<file path="config.mk">
export PLATFORM = asap7
export DESIGN_NAME = sha256_spi_master
export DESIGN_NICKNAME = d
export VERILOG_FILES = /design/src/rtl/sha256_spi_master.sv
export SDC_FILE = /design/constraint.sdc
export NUM_CORES = 1
export LEC_CHECK = 0
export BUFFER_PORTS_ARGS = -buffer_cell BUFx3_ASAP7_75t_R
export CELL_PAD_IN_SITES_DETAIL_PLACEMENT = 1
export CELL_PAD_IN_SITES_GLOBAL_PLACEMENT = 2
export CORE_ASPECT_RATIO = 1.2
export CORE_MARGIN = 3
export CORE_UTILIZATION = 30
export CORNER = BC
export CTS_BUF_LIST = BUFx8_ASAP7_75t_R
export DETAILED_ROUTE_END_ITERATION = 16
export GPL_TIMING_DRIVEN = 0
export PLACE_DENSITY = 0.77
export SYNTH_ARGS = -nofsm -noshare
export SYNTH_HDL_FRONTEND = slang
export SYNTH_SLANG_ARGS = --single-unit
export TNS_END_PERCENT = 30
</file>
<file path="constraint.sdc">
# times in ps, capacitances in fF
create_clock -name i_clk -period 270 [get_ports i_clk]
set_input_delay 0 -clock i_clk [delete_from_list [all_inputs] [get_ports i_clk]]
set_output_delay 0 -clock i_clk [all_outputs]
set_load 1 [all_outputs]
</file>
<file path="src/rtl/sha256_spi_master.sv">
// rtl/sha256_spi_master.sv - SPI register-access master (16-bit frames, SCK idle high)
// A write is one frame; a read is an address frame followed by a data frame.
module sha256_spi_master #(
    parameter int CLK_DIV = 5,
    parameter int LEAD    = 2,
    parameter int GAP     = 10
) (
    input  logic       i_clk,
    input  logic       i_rst,
    input  logic       i_cmd_valid,
    output logic       o_cmd_ready,
    input  logic       i_cmd_rw,
    input  logic [6:0] i_cmd_addr,
    input  logic [7:0] i_cmd_wdata,
    output logic [7:0] o_rd_data,
    output logic       o_rd_valid,
    output logic       o_busy,
    output logic       o_spi_sck,
    output logic       o_spi_ss_n,
    output logic       o_spi_mosi,
    input  logic       i_spi_miso
);

    localparam logic [7:0] CD_M1   = 8'(CLK_DIV - 1);
    localparam logic [7:0] LEAD_M1 = 8'(LEAD - 1);
    localparam logic [7:0] GAP_M1  = 8'(GAP - 1);

    typedef enum logic [2:0] {
        S_IDLE,
        S_LEAD,
        S_SHIFT,
        S_TRAIL,
        S_GAP
    } state_t;

    state_t      state_q, state_d;
    logic [7:0]  cnt_q, cnt_d;
    logic [4:0]  hp_q, hp_d;
    logic [15:0] tx_q, tx_d;
    logic [15:0] rx_q, rx_d;
    logic        rd_q, rd_d;
    logic        second_q, second_d;
    logic        ready_q, ready_d;
    logic        busy_q, busy_d;
    logic        ss_n_q, ss_n_d;
    logic        sck_q, sck_d;
    logic        mosi_q, mosi_d;
    logic [7:0]  rd_data_q, rd_data_d;
    logic        rd_valid_q, rd_valid_d;

    // Only the low byte of the receive register carries read data.
    logic unused_rx;
    assign unused_rx = rx_q[15];

    always_comb begin
        state_d    = state_q;
        cnt_d      = cnt_q;
        hp_d       = hp_q;
        tx_d       = tx_q;
        rx_d       = rx_q;
        rd_d       = rd_q;
        second_d   = second_q;
        ss_n_d     = ss_n_q;
        sck_d      = sck_q;
        mosi_d     = mosi_q;
        rd_data_d  = rd_data_q;
        rd_valid_d = 1'b0;

        case (state_q)
            S_IDLE: begin
                if (i_cmd_valid && ready_q) begin
                    state_d  = S_LEAD;
                    cnt_d    = 8'd0;
                    ss_n_d   = 1'b0;
                    tx_d     = i_cmd_rw ? {1'b1, i_cmd_addr, i_cmd_wdata}
                                        : {1'b0, i_cmd_addr, 8'h00};
                    rd_d     = ~i_cmd_rw;
                    second_d = 1'b0;
                end
            end
            S_LEAD: begin
                if (cnt_q == LEAD_M1) begin
                    // First half-period opens with the falling edge carrying bit 15.
                    state_d = S_SHIFT;
                    cnt_d   = 8'd0;
                    hp_d    = 5'd0;
                    sck_d   = 1'b0;
                    mosi_d  = tx_q[15];
                    tx_d    = {tx_q[14:0], 1'b0};
                end else begin
                    cnt_d = cnt_q + 8'd1;
                end
            end
            S_SHIFT: begin
                if (cnt_q == CD_M1) begin
                    cnt_d = 8'd0;
                    if (hp_q == 5'd31) begin
                        state_d = S_TRAIL;
                        if (second_q) begin
                            rd_valid_d = 1'b1;
                            rd_data_d  = rx_q[7:0];
                        end
                    end else begin
                        hp_d  = hp_q + 5'd1;
                        sck_d = ~sck_q;
                        if (sck_q) begin
                            mosi_d = tx_q[15];
                            tx_d   = {tx_q[14:0], 1'b0};
                        end else begin
                            rx_d = {rx_q[14:0], i_spi_miso};
                        end
                    end
                end else begin
                    cnt_d = cnt_q + 8'd1;
                end
            end
            S_TRAIL: begin
                if (cnt_q == LEAD_M1) begin
                    state_d = S_GAP;
                    cnt_d   = 8'd0;
                    ss_n_d  = 1'b1;
                    mosi_d  = 1'b0;
                end else begin
                    cnt_d = cnt_q + 8'd1;
                end
            end
            S_GAP: begin
                if (cnt_q == GAP_M1) begin
                    cnt_d = 8'd0;
                    if (rd_q && !second_q) begin
                        state_d  = S_LEAD;
                        second_d = 1'b1;
                        tx_d     = 16'h0000;
                        ss_n_d   = 1'b0;
                    end else begin
                        state_d  = S_IDLE;
                        rd_d     = 1'b0;
                        second_d = 1'b0;
                    end
                end else begin
                    cnt_d = cnt_q + 8'd1;
                end
            end
            default: begin
                state_d = S_IDLE;
                ss_n_d  = 1'b1;
                sck_d   = 1'b1;
                mosi_d  = 1'b0;
            end
        endcase

        ready_d = (state_d == S_IDLE);
        busy_d  = ~ready_d;
    end

    always_ff @(posedge i_clk) begin
        if (i_rst) begin
            state_q    <= S_IDLE;
            cnt_q      <= 8'd0;
            hp_q       <= 5'd0;
            tx_q       <= 16'h0000;
            rx_q       <= 16'h0000;
            rd_q       <= 1'b0;
            second_q   <= 1'b0;
            ready_q    <= 1'b0;
            busy_q     <= 1'b0;
            ss_n_q     <= 1'b1;
            sck_q      <= 1'b1;
            mosi_q     <= 1'b0;
            rd_data_q  <= 8'h00;
            rd_valid_q <= 1'b0;
        end else begin
            state_q    <= state_d;
            cnt_q      <= cnt_d;
            hp_q       <= hp_d;
            tx_q       <= tx_d;
            rx_q       <= rx_d;
            rd_q       <= rd_d;
            second_q   <= second_d;
            ready_q    <= ready_d;
            busy_q     <= busy_d;
            ss_n_q     <= ss_n_d;
            sck_q      <= sck_d;
            mosi_q     <= mosi_d;
            rd_data_q  <= rd_data_d;
            rd_valid_q <= rd_valid_d;
        end
    end

    assign o_cmd_ready = ready_q;
    assign o_busy      = busy_q;
    assign o_spi_ss_n  = ss_n_q;
    assign o_spi_sck   = sck_q;
    assign o_spi_mosi  = mosi_q;
    assign o_rd_data   = rd_data_q;
    assign o_rd_valid  = rd_valid_q;

endmodule

</file>
Word level (Yosys, flattened, before mapping)
Index checks and enable logic that the tools add are counted.

Bitwise logic cells: 9. Muxes and demuxes: 48. Reduce and logical (&&, ||, !) cells: 24. $add $sub $neg: 2. Eq/ne operators: 17.

Operators by type and width (count): 16-bit 2-to-1 mux (8); 16-bit one-hot mux with 4 select lines (1); 8-bit 2-to-1 mux (4); 8-bit one-hot mux with 4 select lines (1); 4-bit AND reduction (5); 1-bit 2-to-1 mux (18); 3-bit 2-to-1 mux (6); 2-bit inequality test (second input constant) (9); 5-bit 2-to-1 mux (3); 3-bit one-hot mux with 5 select lines (1); 5-bit one-hot mux with 2 select lines (1); 1-bit inverter (9); 8-bit by 1-bit adder with 8-bit output (second input constant) (1); 8-bit by 1-bit equality test with 1-bit output (second input constant) (1); 8-bit by 3-bit equality test with 1-bit output (second input constant) (1); 8-bit by 4-bit equality test with 1-bit output (second input constant) (1); 1-bit one-hot mux with 4 select lines (2); 8-bit AND reduction (1); 4-bit nonzero test (2); 3-bit by 2-bit equality test with 1-bit output (second input constant) (2); 3-bit logical NOT (2); 6-bit AND reduction (1); 2-bit OR reduction (3); 5-bit by 1-bit adder with 5-bit output (second input constant) (1); 13 further kinds (16).

Input bits: 20. Register bits: 56. Output and inout port bits: 14.

Depth between registers and ports, before layout
Word-level depth: 7. Gate-level depth with buffers: 9.

Worst setup path before layout
No wires, ideal clock.

Kind: reg-to-reg. From: reg cnt_q[4]. To: reg tx_q[4]. Library setup time: 15.0 ps. Cell stages (with the launch flop): 8. Path buffers: 1. Path slack: 39.8 ps. Arrival: 215.1 ps. Cell sequence: DFFHQNx1 -> AND3x4 -> AND5x1 -> AO221x2 -> AND4x2 -> BUFx6f -> AND3x1 -> AO21x2.

Cells in the longest elaborated chain, start to end: 3. Elaborated cells on any way between the ends: 7. Classes of those cells: 6 x eq/ne; 1 x reduce/logical.

RTL lines: from (decl) (RTL line 37) `logic [7:0] cnt_q, cnt_d;`; from (signal assigned) (RTL line 174) `cnt_q <= cnt_d;`; 8-bit by 4-bit equality test with 1-bit output (tied with other cells) (RTL line 128) `if (cnt_q == GAP_M1) begin`; 2-bit inequality test (no line); 8-bit AND reduction (no line) (*); to (signal assigned) (RTL line 176) `tx_q <= tx_d;`; to (decl) (RTL line 39) `logic [15:0] tx_q, tx_d;`.

Mark *: on every way between the ends. The rest lies on a longest branch, timed or not. A chain may end at the register's enable or synchronous reset.

Final worst setup path
From: reg cnt_q[4]. To: reg tx_q[12].

Same word-level chain as after synthesis.

==> results.tsv <==
stage	metric	value	unit
outcome	outcome	completed	
route	vias after detailed routing	3225	
route	router iterations before antenna repair	3	
die	Cell Rows	48	
timing	period utilization	0.9060	
critical_path	critical path fanouts, max	10	
global_routing	M2 GRT Util	0.07954	
critical_path	WS Path Type	flop to flop	
timing	Slew HR	0.8220	
hold_path	WHS Endpoint	tx_q[4]	
critical_path	reg2reg setup slack	25	ps
critical_path	reg2reg start	cnt_q[4]	
die	die height	19.26	um
cells_and_area	Util after Layout	0.3620	
route	post-route ant nets	0	
cts	clk sinks	56	
timing	final setup TNS	0	ps
critical_path	critical-path cell list	AND3x4 > AND5x1 > OR3x2 > AND4x2 > BUFx6f > AND3x1 > AO21x2	
global_routing	number of global-route vias before repair	3156	
placed_design	Routability Congestion	0.5290	
logic_synthesis	ys async rst share	0	
timing	final setup violation count	0	
placed_design	IO buf count	32	
critical_path	CP max stage delay	55	ps
die	initial core utilization	0.3081	
hold_path	Min-Delay Startpoint	i_cmd_wdata[4]	
die	Die W	17.05	um
cts	H-tree Lvls	2	
timing	Fin. Hold Viols	0	
cells_and_area	Fillers	865	
route	Avg WL per Cell	1.968	um
hold_path	Hold Crit Depth	4	
logic_synthesis	sequential area share after synthesis	0.3712	
critical_path	Crit path required time	301	ps
logic_synthesis	Top FF cell, synth	DFFHQNx1	
power_and_ir_drop	peak supply drop	0.005860	V
cells_and_area	area growth from synthesis to layout	17.50	%
cts	# resized after CTS	0	
hold_path	Hold Crit Class	input port to flop	
timing	post-layout min period	244.6	ps
critical_path	family with the most delay on the worst path	simple AND/OR/NAND/NOR gates	
cells_and_area	final instance area	51.69	um^2
cells_and_area	non-filler cells, final	507	
logic_synthesis	number of synthesis warnings	1	
critical_path	slowest stage cell on the critical path	DFFHQNx1	
critical_path	reg2reg path depth	7	
logic_synthesis	Mean Syn Cell Area	0.1225	um^2
global_routing	largest net degree at the start of global routing	18	
placed_design	DP Area	49.59	um^2
logic_synthesis	Synth Net Count	379	
route	Routed Wire Length	998	um
global_routing	M4 Use GR	0.007715	
die	IO Count	34	
global_routing	M3 GRT Util	0.07769	
critical_path	Critical Path Stages	7	
cts	CTS tree	done	
cts	Root Buffer	BUFx8	
critical_path	WP data arrival	276	ps
power_and_ir_drop	power density over the cells	14780	nW/um^2
logic_synthesis	cell area after synthesis	43.99	um^2
timing	fmax	4.088	GHz
cells_and_area	Antenna Diode Count	0	
critical_path	Critical path buffers and inverters	1	
global_routing	Top Usage Layer GRT	M2	
logic_synthesis	#FFs+latches synth	56	
critical_path	worst flop-to-flop path endpoint	tx_q[12]	
cts	Longest Clk Path Bufs	2	
critical_path	startpoint type of the worst setup path	flop	
logic_synthesis	Post-Syn Instances	359	
cts	register clock-pin slew on the reported worst setup and hold paths	16	ps
cts	CTS Buf Count	5	
placed_design	Placed Instances	487	
route	vias per cell	6.361	
power_and_ir_drop	Leakage Power	34.27	nW
timing	RSZ-0062 raised after global routing	no	
placed_design	dpl hpwl	756.2	um
die	Total Die Area	328.5	um^2
global_routing	Overflow after GRT	0	
global_routing	first-pass GRT wire length	1.580	mm
cells_and_area	share of layout cells above drive strength 1	0.3747	
cells_and_area	nets@finish	430	
global_routing	gr usage total	0.03677	
cts	clock latency on the worst-skew pair	39	ps
route	Post-route DRC	0	
timing	Clock Skew	3.304	ps
logic_synthesis	synth unique cells	36	
die	core area	142.8	um^2
job	Max-cap violations	0	
route	number of DRC markers in iteration 0	90	
timing	Worst-Margin Slew	56.98	ps
critical_path	Crit. End Element	flop	
timing	Max Slew Vio Count	0	
-- cells by family after synthesis --
kind of cell,Yosys count,synth area share
flip-flops,56,0.3712
buffers and inverters,71,0.09148
AND/OR/NAND/NOR,137,0.2970
AO/OA/AOI/OAI,85,0.2038
XOR/XNOR,10,0.03646
-- routing by layer --
layer / up-vias / wire, um
M1: 1327 / -
M2: 1763 / 415
M3: 106 / 499
M4: 29 / 49
M5: 0 / 33
M6: 0 / 0
M7: - / 0
-- synthesized netlist by cell type (3+ instances only) --
master	n	area share
AND2x2	17	0.034
AND3x1	25	0.050
AND4x1	6	0.014
AND5x1	6	0.016
AO21x1	27	0.054
AO21x2	9	0.021
AO32x1	9	0.024
BUFx2	12	0.020
BUFx3	6	0.012
DFFHQNx1	56	0.37
INVx1	49	0.049
NAND2x1	27	0.054
NAND3x1	4	0.015
NOR2x1	32	0.064
OA211x2	26	0.069
OA21x2	8	0.019
OR2x2	3	0.0060
OR3x1	4	0.0080
OR5x1	4	0.011
XNOR2x2	9	0.033
-- per-stage QoR --
stage          total power [mW]  hold slack [ps]  setup WS [ps]
5_1_grt                  0.7871           0.5452          19.47
2_1_floorplan            0.5207            8.840          39.83
4_1_cts                  0.7700           0.4806          27.32
3_3_place_gp             0.5549            22.50          24.90
6_report                 0.7639            1.147          25.38
3_5_place_dp             0.5554            22.65          24.63
-- layout make-up --
cell class	instances	area, um^2	area share
inverter	50	2.216	0.04288
buffer	21	1.808	0.03498
timing repair buffer	44	3.674	0.07109
clock inverter	2	0.1750	0.003385
clock buffer	6	1.050	0.02031
tap	96	2.799	0.05416
sequential	56	16.33	0.3159
multi-input combinational	232	23.63	0.4573
-- tightest hold or removal path: stages --
cell and delay [ps]:
BUFx3 10, AO32x1 16, AND3x1 12, AO21x2 14
-- how the worst max path moves through the flow --
stage,start,end
final,cnt_q[4],tx_q[12]
after floorplan,cnt_q[4],tx_q[4]
after detailed placement,cnt_q[4],tx_q[10]
after global placement,cnt_q[4],tx_q[10]
after CTS,cnt_q[4],tx_q[12]
after global routing,cnt_q[4],tx_q[12]
-- cells in the final DEF (no fill, tap or decap), types with 6 or more instances in the layout --
cell,n
AND4x1,6
BUFx3,38
OA211x2,26
AND3x1,25
NOR2x1,32
BUFx8,6
OA21x2,8
NAND2x1,27
INVx1,49
XNOR2x2,9
AND2x2,17
DFFHQNx1,56
AND5x1,6
BUFx2,24
AO21x2,9
AO21x1,27
AO32x1,9
-- power breakdown --
part	internal (mW)	switching, mW	leakage (nW)
Sequential	0.343	0.0133	9.13
Clock	0.106	0.111	1.04
Combinational	0.0941	0.0965	24.1
-- flip-flops by register name, summed over array words and instances (netlist names) --
signal       count
o_cmd_ready      1
rd_q             1
tx_q            16
o_busy           1
o_spi_sck        1
rx_q             8
o_spi_ss_n       1
cnt_q            8
o_rd_valid       1
o_spi_mosi       1
state_q          3
o_rd_data        8
hp_q             5
second_q         1
-- what timing repair did --
item / 4_1_cts / 5_1_grt
hold buffers: 12 / 0
hold endpoints to repair: 12 / 0
setup buffers: 0 / 0
No activity file was read; power rests on OpenSTA's default activity.
